### src/rtl/midi_note_tracker_if.sv
// MIDI byte input and note/event outputs between the UART side and the tracker.
interface midi_note_tracker_if;
    logic [7:0] rx_data;
    logic       rx_valid;
    logic [7:0] midi_data;
    logic       midi_valid;
    logic [6:0] velocity;
    logic       event_valid;
    logic       event_on;
    logic [6:0] event_note;

    modport master (
        output rx_data, rx_valid,
        input  midi_data, midi_valid, velocity, event_valid, event_on, event_note
    );

    modport slave (
        input  rx_data, rx_valid,
        output midi_data, midi_valid, velocity, event_valid, event_on, event_note
    );
endinterface

### src/rtl/midi_note_tracker.sv
// MIDI byte parser feeding a last-note-priority held-note stack (monophonic gate/note/velocity).
// Latency: completing data byte at edge N -> stack, outputs and event pulse at edge N+1.
// No backpressure: a byte may arrive every cycle and every event is applied.
module midi_note_tracker #(
    parameter int CHANNEL     = 0,
    parameter bit OMNI        = 1'b0,
    parameter int STACK_DEPTH = 4
) (
    input  logic clk,
    input  logic rst_n,
    midi_note_tracker_if.slave bus
);
    localparam int CW = $clog2(STACK_DEPTH + 1);

    typedef enum logic [2:0] {IDLE, WAIT_D1, WAIT_D2, SKIP1, SKIP2} state_t;

    state_t        state, state_nx;
    logic [7:0]    status;
    logic [6:0]    note;
    logic          latch_status, latch_note, fire;

    logic          pend_vld, pend_on;
    logic [6:0]    pend_note, pend_vel;

    logic [6:0]    st_note [STACK_DEPTH];
    logic [6:0]    st_vel  [STACK_DEPTH];
    logic [CW-1:0] cnt;

    logic [6:0]    t_note [STACK_DEPTH];
    logic [6:0]    t_vel  [STACK_DEPTH];
    logic [CW-1:0] t_cnt;
    logic [6:0]    n_note [STACK_DEPTH];
    logic [6:0]    n_vel  [STACK_DEPTH];
    logic [CW-1:0] n_cnt;
    logic          found;
    logic [CW-1:0] pos;
    logic [6:0]    top_note, top_vel;

    // Data-byte state a status byte leads to; off-channel note messages are skipped, not dropped.
    function automatic state_t first_state(input logic [7:0] s);
        logic ch_ok;
        ch_ok = OMNI || (s[3:0] == 4'(CHANNEL));
        case (s[6:4])
            3'd0, 3'd1: return ch_ok ? WAIT_D1 : SKIP2;
            3'd4, 3'd5: return SKIP1;
            default:    return SKIP2;
        endcase
    endfunction

    always_comb begin
        state_nx     = state;
        latch_status = 1'b0;
        latch_note   = 1'b0;
        fire         = 1'b0;
        if (bus.rx_valid && bus.rx_data[7:3] != 5'b11111) begin
            if (bus.rx_data[7]) begin
                if (bus.rx_data[6:4] != 3'b111) begin
                    latch_status = 1'b1;
                    state_nx     = first_state(bus.rx_data);
                end else begin
                    state_nx = IDLE;
                end
            end else begin
                case (state)
                    WAIT_D1: begin latch_note = 1'b1; state_nx = WAIT_D2; end
                    WAIT_D2: begin fire = 1'b1;       state_nx = WAIT_D1; end
                    SKIP2:   state_nx = SKIP1;
                    SKIP1:   state_nx = first_state(status);
                    default: state_nx = IDLE;
                endcase
            end
        end
    end

    always_ff @(posedge clk) begin
        if (!rst_n) begin
            state     <= IDLE;
            status    <= '0;
            note      <= '0;
            pend_vld  <= 1'b0;
            pend_on   <= 1'b0;
            pend_note <= '0;
            pend_vel  <= '0;
        end else begin
            state    <= state_nx;
            pend_vld <= fire;
            if (latch_status) status <= bus.rx_data;
            if (latch_note)   note   <= bus.rx_data[6:0];
            if (fire) begin
                pend_on   <= status[4] && (bus.rx_data[6:0] != 7'd0);
                pend_note <= note;
                pend_vel  <= bus.rx_data[6:0];
            end
        end
    end

    // Remove pend_note if held, then (for note-on) push it on top, evicting the bottom when full.
    always_comb begin
        t_note = st_note;
        t_vel  = st_vel;
        t_cnt  = cnt;
        found  = 1'b0;
        pos    = '0;
        for (int i = 0; i < STACK_DEPTH; i++) begin
            if (!found && CW'(i) < cnt && st_note[i] == pend_note) begin
                found = 1'b1;
                pos   = CW'(i);
            end
        end
        if (found) begin
            for (int i = 0; i < STACK_DEPTH - 1; i++) begin
                if (CW'(i) >= pos) begin
                    t_note[i] = st_note[i+1];
                    t_vel[i]  = st_vel[i+1];
                end
            end
            t_cnt = cnt - 1'b1;
        end
        n_note = t_note;
        n_vel  = t_vel;
        n_cnt  = t_cnt;
        if (pend_on) begin
            if (t_cnt == CW'(STACK_DEPTH)) begin
                for (int i = 0; i < STACK_DEPTH - 1; i++) begin
                    n_note[i] = t_note[i+1];
                    n_vel[i]  = t_vel[i+1];
                end
                n_note[STACK_DEPTH-1] = pend_note;
                n_vel[STACK_DEPTH-1]  = pend_vel;
            end else begin
                for (int i = 0; i < STACK_DEPTH; i++) begin
                    if (CW'(i) == t_cnt) begin
                        n_note[i] = pend_note;
                        n_vel[i]  = pend_vel;
                    end
                end
                n_cnt = t_cnt + 1'b1;
            end
        end
    end

    always_ff @(posedge clk) begin
        if (!rst_n) begin
            cnt             <= '0;
            bus.event_valid <= 1'b0;
            bus.event_on    <= 1'b0;
            bus.event_note  <= '0;
            for (int i = 0; i < STACK_DEPTH; i++) begin
                st_note[i] <= '0;
                st_vel[i]  <= '0;
            end
        end else begin
            bus.event_valid <= pend_vld;
            if (pend_vld) begin
                st_note        <= n_note;
                st_vel         <= n_vel;
                cnt            <= n_cnt;
                bus.event_on   <= pend_on;
                bus.event_note <= pend_note;
            end
        end
    end

    always_comb begin
        top_note = '0;
        top_vel  = '0;
        for (int i = 0; i < STACK_DEPTH; i++) begin
            if (cnt == CW'(i + 1)) begin
                top_note = st_note[i];
                top_vel  = st_vel[i];
            end
        end
    end

    assign bus.midi_valid = (cnt != '0);
    assign bus.midi_data  = {1'b0, top_note};
    assign bus.velocity   = top_vel;
endmodule
### src/flat_wrapper.sv
// flat-port wrapper written by rule: the top's interface ports become plain ports
module midi_note_tracker_flat 
#(
    parameter int CHANNEL     = 0,
    parameter bit OMNI        = 1'b0,
    parameter int STACK_DEPTH = 4
)
  (clk, rst_n, bus_rx_data, bus_rx_valid, bus_midi_data, bus_midi_valid, bus_velocity, bus_event_valid, bus_event_on, bus_event_note);
  midi_note_tracker_if bus_i ();
  input  logic clk;
  input  logic rst_n;
  input wire logic [$bits(bus_i.rx_data)-1:0] bus_rx_data;
  input wire logic [$bits(bus_i.rx_valid)-1:0] bus_rx_valid;
  output wire logic [$bits(bus_i.midi_data)-1:0] bus_midi_data;
  output wire logic [$bits(bus_i.midi_valid)-1:0] bus_midi_valid;
  output wire logic [$bits(bus_i.velocity)-1:0] bus_velocity;
  output wire logic [$bits(bus_i.event_valid)-1:0] bus_event_valid;
  output wire logic [$bits(bus_i.event_on)-1:0] bus_event_on;
  output wire logic [$bits(bus_i.event_note)-1:0] bus_event_note;
  assign bus_i.rx_data = bus_rx_data;
  assign bus_i.rx_valid = bus_rx_valid;
  assign bus_midi_data = bus_i.midi_data;
  assign bus_midi_valid = bus_i.midi_valid;
  assign bus_velocity = bus_i.velocity;
  assign bus_event_valid = bus_i.event_valid;
  assign bus_event_on = bus_i.event_on;
  assign bus_event_note = bus_i.event_note;
  midi_note_tracker #(.CHANNEL(CHANNEL), .OMNI(OMNI), .STACK_DEPTH(STACK_DEPTH)) u_core (.clk(clk), .rst_n(rst_n), .bus(bus_i));
endmodule
### config.mk
export PLATFORM = asap7
export DESIGN_NAME = midi_note_tracker_flat
export DESIGN_NICKNAME = d
export VERILOG_FILES = /design/src/rtl/midi_note_tracker_if.sv /design/src/rtl/midi_note_tracker.sv /design/src/flat_wrapper.sv
export SDC_FILE = /design/constraint.sdc
export NUM_CORES = 1
export LEC_CHECK = 0
export ABC_AREA = 1
export BUFFER_PORTS_ARGS = -buffer_cell BUFx4_ASAP7_75t_R
export CAP_MARGIN = 20
export CORE_ASPECT_RATIO = 0.6
export CORE_MARGIN = 1.2
export CORE_UTILIZATION = 45
export CORNER = BC
export CTS_BUF_LIST = BUFx4_ASAP7_75t_R
export CTS_CLUSTER_SIZE = 40
export DETAILED_ROUTE_END_ITERATION = 10
export SETUP_SLACK_MARGIN = 5.0
export SKIP_LAST_GASP = 1
export SLEW_MARGIN = 10
export SYNTH_ARGS = -nofsm -noshare
export SYNTH_HDL_FRONTEND = slang
export SYNTH_SLANG_ARGS = --single-unit
### constraint.sdc
# times in ps, capacitances in fF
create_clock -name clk -period 679 [get_ports clk]
set_input_delay 67.9 -clock clk [delete_from_list [all_inputs] [get_ports clk]]
set_output_delay 67.9 -clock clk [all_outputs]
set_load 5 [all_outputs]
Word-level counts from Yosys, hierarchy flattened

Index checks and enable logic that the tools add are counted.

Flip-flop bits (word level): 101
Latch bits: 0
Bits in writable memories: 0
Bits in read-only memories: 0
Bits of input ports: 11
Output and inout port bits: 25
Logic and storage cells: 131
Memories kept: 0

Add/subtract/negate cells: 2
$mul: 0
Div/mod/pow operators: 0
Magnitude comparators: 7
Equality and inequality tests: 24
Shift-type cells: 0
Muxes and demuxes: 54
Bitwise logic cells: 0
Reduce and logical (&&, ||, !) cells: 25

Operator list:

| operator                                                          | number |
|---|---|
| two-way mux 7 bit                                                 | 22 |
| two-way mux 28 bit                                                | 4 |
| two-way mux 21 bit                                                | 2 |
| equality test 7 bit                                               | 4 |
| equality test 3 bit (second input constant)                       | 7 |
| two-way mux 3 bit                                                 | 7 |
| two-way mux 1 bit                                                 | 14 |
| equality test 3 x 1 -> 1 bit (second input constant)              | 4 |
| equality test 3 x 2 -> 1 bit (second input constant)              | 4 |
| case mux 3 bit (2 select lines)                                   | 2 |
| case mux 3 bit (4 select lines)                                   | 1 |
| logical AND 1 bit                                                 | 9 |
| logical NOT 3 bit                                                 | 3 |
| logical NOT 4 bit                                                 | 2 |
| OR reduction 2 bit                                                | 4 |
| nonzero test 7 bit                                                | 1 |
| equality test 2 x 3 -> 1 bit (first input constant)               | 2 |
| less-than comparator 1 x 3 -> 1 bit (first input constant)        | 2 |
| less-than comparator 2 x 3 -> 1 bit (first input constant)        | 2 |
| != test 5 bit (second input constant)                             | 1 |
| greater-or-equal comparator 1 x 2 -> 1 bit (first input constant) | 2 |
| two-way mux 2 bit                                                 | 2 |
| adder 3 x 1 -> 3 bit (second input constant)                      | 1 |
| equality test 1 x 3 -> 1 bit (first input constant)               | 1 |
| other kinds (7)                                                   | 9 |

Depth between registers and ports, before layout

Gate-level depths: netlist of the first run.

Word-level depth: 21
Gate-level depth with buffers: 17
Gate-level depth less buffers: 15

Worst setup path after synthesis of the first run

No wires, ideal clock.

Path kind: reg2reg
From: register u_core.pend_note[1]
To: register u_core.st_note[3] in the netlist's numbering
Setup time: 15.4 ps
Arrival time: 287.3 ps
Data required time: 663.6 ps
Path slack: 376.3 ps
Cell stages (with the launch flop): 14
Path buffers: 2
Period minus slack after synthesis: 302.7 ps
Path through: DFFHQNx1 BUFx6f XNOR2x2 NAND2x1 NOR2x1 NAND2x1 AOI211x1 AOI21x1 NOR3x1 NAND2x2 AOI21x1 BUFx3 AND2x2 NOR2x1

Cells in the longest elaborated chain, start to end: 19
Elaborated cells between the ends (all ways): 24
Those cells by class: eq/ne (6); mux (6); reduce/logical (12)

Ends and longest elaborated chain:

| item                                                                       | RTL line                                           | text |
|---|---|---|
| from (decl)                                                                | midi_note_tracker.sv:23                            | `logic [6:0] pend_note, pend_vel;` |
| from (signal assigned)                                                     | midi_note_tracker.sv:91                            | `pend_note <= note;` |
| equality test 7 bit                                                        | midi_note_tracker.sv:105                           | `if (!found && CW'(i) < cnt && st_note[i] == pend_note) begin` |
| logical AND 1 bit                                                          | midi_note_tracker.sv:105                           |  |
| two-way mux 1 bit                                                          | midi_note_tracker.sv:105                           |  |
| logical NOT 1 bit                                                          | midi_note_tracker.sv:105                           |  |
| logical AND 1 bit (2 in series)                                            | midi_note_tracker.sv:105                           |  |
| two-way mux 1 bit                                                          | midi_note_tracker.sv:105                           |  |
| logical NOT 1 bit                                                          | midi_note_tracker.sv:105                           |  |
| logical AND 1 bit (2 in series)                                            | midi_note_tracker.sv:105                           |  |
| two-way mux 1 bit                                                          | midi_note_tracker.sv:105                           |  |
| logical NOT 1 bit                                                          | midi_note_tracker.sv:105                           |  |
| logical AND 1 bit (2 in series)                                            | midi_note_tracker.sv:105                           |  |
| two-way mux 1 bit (*)                                                      | midi_note_tracker.sv:105                           |  |
| two-way mux 3 bit (*)                                                      | midi_note_tracker.sv:110                           | `if (found) begin` |
| equality test 2 x 3 -> 1 bit / equality test 3 bit (equally long branches) | midi_note_tracker.sv:132, midi_note_tracker.sv:123 |  |
| nonzero test 2 bit (no source line)                                        | --                                                 |  |
| AND reduction 3 bit (no source line)                                       | --                                                 |  |
| to (signal assigned)                                                       | midi_note_tracker.sv:155                           | `st_note <= n_note;` |
| to (decl)                                                                  | midi_note_tracker.sv:25                            | `logic [6:0] st_note [STACK_DEPTH];` |

Mark *: on every way between the ends. The rest lies on a longest branch, timed or not.
A chain may end at the register's enable or synchronous reset.

Worst setup path in the final report of the first run

From: register u_core.cnt[2]
To: register u_core.st_vel[10] in the netlist's numbering

Cells in the longest elaborated chain, start to end: 21
Elaborated cells between the ends (all ways): 31
Those cells by class: add/sub (1); order compare (5); eq/ne (2); mux (13); reduce/logical (10)

Ends and longest elaborated chain:

| item                                | RTL line                 | text |
|---|---|---|
| from (decl)                         | midi_note_tracker.sv:27  | `logic [CW-1:0] cnt;` |
| from (signal assigned)              | midi_note_tracker.sv:157 | `cnt <= n_cnt;` |
| less-than comparator 1 x 3 -> 1 bit | midi_note_tracker.sv:105 |  |
| logical AND 1 bit                   | midi_note_tracker.sv:105 |  |
| two-way mux 1 bit                   | midi_note_tracker.sv:105 |  |
| logical NOT 1 bit                   | midi_note_tracker.sv:105 |  |
| logical AND 1 bit (2 in series)     | midi_note_tracker.sv:105 |  |
| two-way mux 1 bit                   | midi_note_tracker.sv:105 |  |
| logical NOT 1 bit                   | midi_note_tracker.sv:105 |  |
| logical AND 1 bit (2 in series)     | midi_note_tracker.sv:105 |  |
| [2 not listed]                      | --                       |  |
| logical AND 1 bit (2 in series)     | midi_note_tracker.sv:105 |  |
| two-way mux 2 bit                   | midi_note_tracker.sv:105 |  |
| greater-or-equal comparator 2 bit   | midi_note_tracker.sv:112 | `if (CW'(i) >= pos) begin` |
| two-way mux 7 bit                   | midi_note_tracker.sv:112 |  |
| two-way mux 21 bit                  | midi_note_tracker.sv:110 |  |
| two-way mux 7 bit                   | midi_note_tracker.sv:132 | `if (CW'(i) == t_cnt) begin` |
| two-way mux 28 bit                  | midi_note_tracker.sv:123 | `if (t_cnt == CW'(STACK_DEPTH)) begin` |
| two-way mux 28 bit (*)              | midi_note_tracker.sv:122 | `if (pend_on) begin` |
| to (signal assigned)                | midi_note_tracker.sv:156 | `st_vel <= n_vel;` |
| to (decl)                           | midi_note_tracker.sv:26  | `logic [6:0] st_vel [STACK_DEPTH];` |

Marks and branches as above.

==> results of run 1 <==
flip-flops by register name, indices dropped and copies added (netlist names):
name and cells:
u_core.cnt 3, u_core.bus.event_note 7, u_core.pend_vld 1, u_core.pend_note 7, u_core.pend_vel 7, u_core.note 7
u_core.status 7, u_core.state 3, u_core.pend_on 1, u_core.bus.event_valid 1, u_core.st_note 28, u_core.st_vel 28
u_core.bus.event_on 1
worst max-delay path: cells and delay by family (launching register included):
family / cells / cell delay (ps)
AND/OR/NAND/NOR: 7 / 301
AO/OA/AOI/OAI: 3 / 58
flip-flops: 1 / 106
buffers and inverters: 1 / 42
layout by cell type, fill, tap and decap left out, types with 3 or more instances in the layout:
master,n
AND4x1,4
AOI22x1,6
AO22x1,9
AND2x2,37
OAI21x1,109
NAND2x1,106
INVx2,6
AOI21x1,51
INVx1,119
AO221x1,15
INVx5,3
OAI22x1,4
BUFx4,43
BUFx3,3
XOR2x2,10
NOR3x1,11
NAND3x1,22
NOR2x1,106
OA21x2,45
XNOR2x2,7
DFFHQNx1,101
AO32x1,14
AO21x1,73
INVx3,3
OA211x2,8
AND3x1,14
power by group:
group | internal (mW) | leakage (nW) | switching, mW
registers | 0.226 | 16.6 | 0.00310
clock network | 0.0426 | 1.38 | 0.0963
logic | 0.0138 | 60.4 | 0.0255
total | 0.283 | 78.4 | 0.125
metal layers:
layer	track usage	share of wire	routed length, um	vias to the layer above
M5	0.0146	0.017	46	2
M2	0.268	0.44	1210	4711
M4	0.0299	0.10	283	54
M7	0	0	0	-
M1	-	-	-	3132
M6	0	0	0	0
M3	0.185	0.44	1220	539
layout make-up:
type | count | area share
multi-input cells | 663 | 0.615
flip-flops and latches | 101 | 0.258
clock buffers | 9 | 0.00803
repair buffers | 40 | 0.0377
clock inverters | 7 | 0.00867
well taps | 88 | 0.0224
inverters | 127 | 0.0498
tie cells | 1 | 0.000382
worst max path at each step:
stage / from / end / depth (start not counted)
6_report: u_core.cnt[2] / u_core.st_vel[10] / 11
5_1_grt: u_core.cnt[2] / u_core.st_vel[11] / 11
4_1_cts: u_core.cnt[2] / u_core.st_vel[10] / 11
3_5_place_dp: u_core.cnt[2] / u_core.st_note[18] / 11
3_3_place_gp: u_core.cnt[2] / u_core.st_note[1] / 11
2_1_floorplan: u_core.pend_note[1] / u_core.st_note[3] / 13
through the flow:
step	utilization	std cells	area, sq um
after floorplan	-	957	111
after global placement	0.466	1017	112
after detailed placement	0.469	1020	112
after CTS	0.477	1036	114
after global routing	0.477	1036	114
final	0.477	1036	114
logic make-up after synthesis:
| kind of cell | after synthesis |
|---|---|
| AO/OA/AOI/OAI | 336 |
| XOR/XNOR | 20 |
| buffers and inverters | 192 |
| flip-flops | 101 |
| other | 1 |
| AND/OR/NAND/NOR | 307 |
==> results.json, run 1 <==
{
  "synth_compound_area_frac": 0.337,
  "ctsRootBufferMaster": "BUFx4",
  "yosysTopAreaCell": "DFFHQNx1",
  "finalWirelength_um": 2760,
  "path_common_cell": "NAND3x1",
  "yosys_register_bits": 101,
  "grtUsageTotal": 0.102,
  "hp-class": "in -> reg",
  "synth_simple_gate_area_frac": 0.268,
  "ys_seq_area_frac": 0.266,
  "drive_gt1_frac": 0.185,
  "viasPerCell": 8.14,
  "hold_path_depth": 2,
  "drtAntennaViolNets": 0,
  "r2r_cells": 11,
  "cp_max_fo": 35,
  "syn_nets": 968,
  "io_buffers": 34,
  "setup_ws_ps": 137,
  "cts_made_buffers": 9,
  "r2r_setup_slack_ps": 137,
  "timing.rr.end": "u_core.st_vel[10]",
  "run_status": "complete, no violations",
  "die_w_um": 22.7,
  "min-delay-start": "bus_rx_data[2]",
  "cts_hold_buf": 0,
  "critPathMaxStageDelay_ps": 106,
  "worstMarginPinSlew_ps": 232,
  "rows": 44,
  "min_to": "u_core.pend_vel[2]",
  "critPathSlowestCell": "DFFHQNx1",
  "yosysWarnings": 1,
  "cts_max_level": 3,
  "synth_fa_ha_area_frac": 0,
  "seqCellArea_sq_um": 29.5,
  "synth_top_area_frac": 0.266,
  "async_flop_share": 0,
  "synth_flop_cell": "DFFHQNx1",
  "finalCritPeriodShare": 0.798,
  "yosys-top-cells-area": "DFFHQNx1 27%, OAI21x1 11%, NAND2x1 8.4%, NOR2x1 8.4%, AO21x1 5.8%",
  "multiInputGateArea_sq_um": 70.4,
  "die_area_sq_um": 330,
  "vias": 8438,
  "finalSetupTns_ps": 0,
  "yosys.cell_types.count": 38,
  "dp_worst_setup_slack_ps": 156,
  "synth-xor-area-share": 0.0293,
  "ir_drop_v": 0.00123,
  "fill_cells": 1259,
  "gp_congestion": 0.595,
  "cts_setup_buffers": 0,
  "grt_pass1_wl_um": 4150,
  "setup_viol": 0,
  "p_leak_nw": 78.4,
  "clock-sinks": 101,
  "drt_pass1_iterations": 4,
  "worstSetupPathType": "reg -> reg",
  "drc_errors": 0,
  "max_freq_ghz": 1.85,
  "setup.worst_path.start_class": "flip-flop",
  "drt_iter0_drc": 230,
  "fp.coreArea_sq_um": 240,
  "cts.clk_slew.worst_paths_ps": 27,
  "rr_startpoint": "u_core.cnt[2]",
  "rsz0062_at_grt": "no",
  "syn-mean-instance-area_sq_um": 0.116,
  "holdWs_ps": 31.6,
  "synth_comb_area_leader": "compound AO/OA/AOI/OAI gates",
  "ios": 36,
  "die_h_um": 14.6,
  "slew-limit-headroom": 0.277,
  "finalPower_mw": 0.408,
  "layout_min_cycle_time_ps": 542,
  "nets": 954,
  "wl_per_cell_um": 2.67,
  "synthesis.area_sq_um": 111,
  "cp-end-kind": "flip-flop",
  "cp.required_ps": 723,
  "cts_tree": "done",
  "dp_hpwl_um": 1970,
  "finClkSkew_ps": 5.49,
  "area_growth_pct": 3.22,
  "path_cells": "NAND2x2 -> NOR2x1 -> NOR3x2 -> AOI211x1 -> BUFx3 -> NAND3x1 -> NAND3x1 -> NOR2x2 -> NAND2x1 -> AOI21x1 -> OAI21x1",
  "clk_path_buf_depth": 2,
  "initial_core_util": 0.462,
  "drv_cap": 0,
  "grt.overflow.total": 0,
  "insertion_delay_ps": 56,
  "drv_slew": 0,
  "grt_pass1_vias": 7218,
  "finalHoldViolations": 0,
  "num_antenna_cells": 0,
  "powerDensity_nw_per_um2": 3560,
  "yosysMostFrequentCell": "INVx1",
  "synth_common_cells": "119 x INVx1, 109 x OAI21x1, 106 x NAND2x1, 106 x NOR2x1, 101 x DFFHQNx1",
  "cts_resized": 0,
  "critPathArrivalTime_ps": 585,
  "syn-instance-count": 957,
  "grt_max_degree": 50
}
Note: power is estimated with default switching activity, not from simulation.
==> run 2, diff against run 1 <==
--- a/config.mk
+++ b/config.mk
@@ -5,7 +5,7 @@
 export SDC_FILE = /design/constraint.sdc
 export NUM_CORES = 1
 export LEC_CHECK = 0
-export ABC_AREA = 1
+export ABC_AREA = 0
 export BUFFER_PORTS_ARGS = -buffer_cell BUFx4_ASAP7_75t_R
 export CAP_MARGIN = 20
 export CORE_ASPECT_RATIO = 0.6
==> constraint.sdc (replaced) <==
# times in ps, capacitances in fF
create_clock -name clk -period 549 [get_ports clk]
set_input_delay 54.9 -clock clk [delete_from_list [all_inputs] [get_ports clk]]
set_output_delay 54.9 -clock clk [all_outputs]
set_load 5 [all_outputs]
==> run 2 against run 1 <==
Flip-flop and latch count unchanged; via count decreased by 7.6%; wire length decreased by 2.8%; clock skew decreased by 0.60 ps; critical path type unchanged; largest cell class unchanged.
==> results.json, run 2 <==
{
  "yosys.cell_types.count": 44,
  "cts_max_level": 3,
  "finClkSkew_ps": 4.88,
  "holdWs_ps": 28.6,
  "slew-limit-headroom": 0.387,
  "grt_pass1_vias": 6704,
  "clock-sinks": 101,
  "yosys_register_bits": 101,
  "cts_setup_buffers": 0,
  "critPathArrivalTime_ps": 467,
  "layout_min_cycle_time_ps": 422,
  "ir_drop_v": 0.00189,
  "worstMarginPinSlew_ps": 196,
  "cts_tree": "done",
  "cp-end-kind": "flip-flop",
  "grt.overflow.total": 0,
  "final_cell_mix": "101 x DFFHQNx1, 96 x INVx1, 76 x AO21x1, 73 x NAND2x1",
  "p_int_mw": 0.347,
  "drtAntennaViolNets": 0,
  "reg.largest.list": "u_core.st_note x28, u_core.st_vel x28",
  "cts.clk_slew.worst_paths_ps": 24,
  "io_buffers": 34,
  "die_area_sq_um": 297,
  "nets": 782,
  "insertion_delay_ps": 53,
  "die_w_um": 21.5,
  "synthesis.area_sq_um": 98.3,
  "dp_hpwl_um": 1870,
  "cts_made_buffers": 9,
  "mostFrequentLayoutCell": "DFFHQNx1",
  "finalWirelength_um": 2680,
  "drt_iter0_drc": 201,
  "async_flop_share": 0,
  "grt_pass1_wl_um": 3970,
  "hp-class": "in -> reg",
  "synth_top_area_frac": 0.300,
  "fp.coreArea_sq_um": 210,
  "yosys-top-cells-area": "DFFHQNx1 30%, OA211x2 7.0%, AO21x1 6.8%, NAND2x1 6.5%, AND2x2 5.3%",
  "drive_gt1_frac": 0.312,
  "syn_nets": 805,
  "grt_max_degree": 59,
  "powerDensity_nw_per_um2": 4770,
  "power.switching_mw": 0.130,
  "ys_seq_area_frac": 0.300,
  "grtUsageTotal": 0.108,
  "finalHoldViolations": 0,
  "finalSetupTns_ps": 0,
  "fin_util": 0.475,
  "viasPerCell": 9.09,
  "worstSetupPathType": "reg -> reg",
  "num_antenna_cells": 0,
  "setup.worst_path.start_class": "flip-flop",
  "clockPowerShare": 0.313,
  "run_status": "complete, no violations",
  "yosysTopAreaCell": "DFFHQNx1",
  "clk_path_buf_depth": 2,
  "vias": 7796,
  "drt_pass1_iterations": 4,
  "ios": 36,
  "wl_per_cell_um": 3.13,
  "p_sw_frac": 0.273,
  "ctsRootBufferMaster": "BUFx4",
  "syn-mean-instance-area_sq_um": 0.124,
  "rsz0062_at_grt": "no",
  "yosysMostFrequentCell": "DFFHQNx1",
  "initial_core_util": 0.467,
  "cts_resized": 0,
  "synth_common_cells": "101 x DFFHQNx1, 96 x INVx1, 76 x AO21x1",
  "syn-instance-count": 794,
  "max_freq_ghz": 2.37,
  "seq_power_share": 0.602,
  "p_leak_nw": 67.6,
  "cp.required_ps": 594,
  "rows": 41,
  "finalCritPeriodShare": 0.769,
  "drc_errors": 0,
  "setup_viol": 0,
  "cp_max_fo": 23,
  "cts_hold_buf": 0,
  "synth_flop_cell": "DFFHQNx1",
  "yosysWarnings": 1,
  "gp_congestion": 0.634,
  "area_growth_pct": 1.71,
  "die_h_um": 13.8,
  "comb_power_share": 0.085,
  "drv_cap": 0,
  "drv_slew": 0
}
[run 2: cell types whose count changed after synthesis, sizes merged, moves of 11 or more]
| cell | change |
|---|---|
| AOI211 | +14 |
| OAI21 | -100 |
| OR3 | +11 |
| OA211 | +51 |
| AO222 | +13 |
| OA21 | -35 |
| NAND2 | -35 |
| INV | -30 |
| NAND3 | -20 |
| AND2 | +22 |
| NOR2 | -98 |
| AND3 | +24 |
| AOI21 | -50 |
| NOR3 | -11 |
[run 2: worst paths after layout]
path                                   startpoint            endpoint  slack, ps  cells after the start
worst min register to register  u_core.st_vel[27]   u_core.st_vel[27]         39                      1
worst max register to register      u_core.cnt[2]    u_core.st_vel[9]        127                      8
worst max-delay path                u_core.cnt[2]    u_core.st_vel[9]        127                      8
worst min-delay path               bus_rx_data[2]  u_core.pend_vel[2]         29                      2
[run 2: metrics by stage]
step / instance area, sq um / power, mW / worst slack (ps) / cells
2_1_floorplan: 98.3 / 0.332 / 243 / 794
3_3_place_gp: 98.5 / 0.338 / 143 / 842
3_5_place_dp: 98.5 / 0.339 / 136 / 842
4_1_cts: 99.9 / 0.477 / 138 / 858
5_1_grt: 99.9 / 0.487 / 120 / 858
6_report: 99.9 / 0.477 / 127 / 858
[run 2: cell type report]
class | instances | area, sq um
clock buffers | 9 | 0.919
repair buffers | 37 | 3.73
tie cells | 1 | 0.0437
fillers | 1054 | 110
inverters | 97 | 4.26
multi-input cells | 524 | 58.6
clock inverters | 7 | 0.539
well taps | 82 | 2.39
flip-flops and latches | 101 | 29.5
[run 2: critical path, stage by stage (launching register included)]
cell      delay (ps)
DFFHQNx1          75
INVx2             47
OR2x2             31
AND3x2            30
OR4x1             56
XNOR2x1           35
OR3x1             70
AOI22x1           26
AO222x2           22
[run 2: cells by family (layout without fill, tap and decap cells)]
family / Yosys count / count (layout) / share of synthesized area
compound gates: 272 / 272 / 0.341
xor+xnor: 33 / 33 / 0.0546
buf+inv: 168 / 150 / 0.103
flops: 101 / 101 / 0.300
other cells: 1 / 1 / 0.000445
simple gates: 219 / 219 / 0.201
[run 2: routing by layer]
metal,up-vias,routed length [um],global-route usage
M3,749,1140,0.187
M6,0,0,0
M7,-,0,0
M4,58,421,0.0462
M1,2769,-,-
M2,4218,1070,0.279
M5,2,47,0.0190
[run 2: power by group through the flow]
stage	combinational, mW	sequential, mW	clock, mW
2_1_floorplan	0.0359	0.296	0
3_3_place_gp	0.0400	0.298	0
3_5_place_dp	0.0404	0.298	0
4_1_cts	0.0405	0.287	0.150
5_1_grt	0.0426	0.287	0.157
6_report	0.0408	0.287	0.149
==> run 3, diff against run 2 <==
==> constraint.sdc (replaced) <==
# times in ps, capacitances in fF
create_clock -name clk -period 445 [get_ports clk]
set_input_delay 44.5 -clock clk [delete_from_list [all_inputs] [get_ports clk]]
set_output_delay 44.5 -clock clk [all_outputs]
set_load 5 [all_outputs]
==> run 3 against run 2 <==
Critical path type unchanged; wire length increased by 1.4%; flip-flop and latch count unchanged; clock-buffer cell count increased by 1; clock skew about the same; total power increased by 23%.
==> results.json, run 3 (synthesized netlist as in run 2, its figures left out) <==
{
  "rsz0062_at_grt": "no",
  "finalSetupTns_ps": 0,
  "io_buffers": 34,
  "run_status": "complete, no violations",
  "cts_setup_buffers": 0,
  "wl_m2_um": 1100,
  "min_to": "u_core.status[1]",
  "clk_path_buf_depth": 2,
  "setup.worst_path.start_class": "flip-flop",
  "r2r_setup_slack_ps": 58,
  "min-delay-start": "bus_rx_data[1]",
  "finClkSkew_ps": 4.87,
  "cts_made_buffers": 9,
  "layout_min_cycle_time_ps": 387,
  "cp.required_ps": 490,
  "area_growth_pct": 1.99,
  "cts_hold_buf": 0,
  "rr_startpoint": "u_core.pend_note[3]",
  "rows": 41,
  "mostFrequentLayoutCell": "DFFHQNx1",
  "wl_m4_um": 442,
  "reg.largest.list": "u_core.st_note x28, u_core.st_vel x28",
  "grt_max_degree": 59,
  "cts_resized": 0,
  "grt.overflow.total": 0,
  "initial_core_util": 0.467,
  "nets": 786,
  "drtAntennaViolNets": 0,
  "vias": 7914,
  "drt_pass1_iterations": 4,
  "clock-sinks": 101,
  "gp_congestion": 0.589,
  "ir_drop_v": 0.00219,
  "drive_gt1_frac": 0.315,
  "critPathArrivalTime_ps": 432,
  "die_w_um": 21.5,
  "dp_hpwl_um": 1900,
  "finalHoldViolations": 0,
  "slew-limit-headroom": 0.394,
  "grt_pass1_wl_um": 3970,
  "cp_max_fo": 13,
  "final_cell_mix": "101 x DFFHQNx1, 96 x INVx1, 76 x AO21x1, 73 x NAND2x1",
  "setup_ws_ps": 58.1,
  "drv_cap": 0,
  "setup_viol": 0,
  "p_leak_nw": 68.2,
  "cp-end-kind": "flip-flop",
  "ctsRootBufferMaster": "BUFx4",
  "powerDensity_nw_per_um2": 5840,
  "fill_cells": 1057,
  "drc_errors": 0,
  "fp.coreArea_sq_um": 210,
  "m3_length_um": 1110,
  "multiInputGateArea_sq_um": 58.6,
  "grt_pass1_vias": 6680,
  "cts_max_level": 3,
  "num_antenna_cells": 0,
  "grtUsageTotal": 0.109,
  "wl_per_cell_um": 3.16,
  "timing.rr.end": "u_core.st_vel[8]",
  "ios": 36,
  "cts_tree": "done",
  "seqCellArea_sq_um": 29.5,
  "max_freq_ghz": 2.58,
  "r2r_cells": 8,
  "hold_path_depth": 2,
  "worstSetupPathType": "reg -> reg",
  "drv_slew": 0,
  "insertion_delay_ps": 53,
  "die_area_sq_um": 297,
  "dp_worst_setup_slack_ps": 64.3,
  "worstMarginPinSlew_ps": 194,
  "finalWirelength_um": 2720,
  "die_h_um": 13.8,
  "cts.clk_slew.worst_paths_ps": 22,
  "drt_iter0_drc": 240,
  "finalCritPeriodShare": 0.869,
  "hp-class": "in -> reg",
  "viasPerCell": 9.19
}
run 3: changes by cell type in the layout (fill, tap and decap cells not counted), sizes merged:
cell	before	now
BUF	46	51
INV	104	102
run 3: metal layers:
metal	vias up	track usage
M2	4301	0.277
M1	2773	-
M4	79	0.0557
M6	0	0
M7	-	0
M3	759	0.182
M5	2	0.0212
run 3: stage by stage:
step	area, sq um	util	instances	power (mW)	hold WS [ps]
floorplan	98.3	-	794	0.409	36.4
global placement	98.8	0.470	846	0.418	38.0
detailed placement	98.8	0.470	846	0.418	38.6
CTS	100	0.476	861	0.584	17.0
global route	100	0.476	861	0.597	15.7
finish	100	0.476	861	0.585	19.2
run 3: critical path: stages (launching register included):
cell and delay, ps:
DFFHQNx1 65, XNOR2x1 27, AND4x2 34, AOI211x1 26, OR4x1 56, XNOR2x1 34
OR3x1 75, AOI22x1 26, AO222x2 22
run 3: how the worst max path moves through the flow:
stage / start / end / cells after the start
global placement: u_core.pend_note[3] / u_core.st_vel[20] / 8
global route: u_core.pend_note[3] / u_core.st_vel[20] / 8
floorplan: u_core.cnt[0] / u_core.st_vel[10] / 13
detailed placement: u_core.pend_note[3] / u_core.st_vel[20] / 8
CTS: u_core.pend_note[3] / u_core.st_vel[20] / 8
finish: u_core.pend_note[3] / u_core.st_vel[8] / 8
run 3: cell type report:
class                      instances  area share
tie                                1    0.000436
clock buffer                      10      0.0102
multi-input combinational        524       0.585
tap                               82      0.0239
timing repair buffer              41      0.0407
inverter                          97      0.0425
sequential                       101       0.294
clock inverter                     5     0.00364
run 3: where the power goes:
group          switching [mW]  total, mW  internal (mW)
logic                  0.0265     0.0505         0.0239
clock network           0.121      0.181         0.0595
registers             0.00703      0.354          0.347
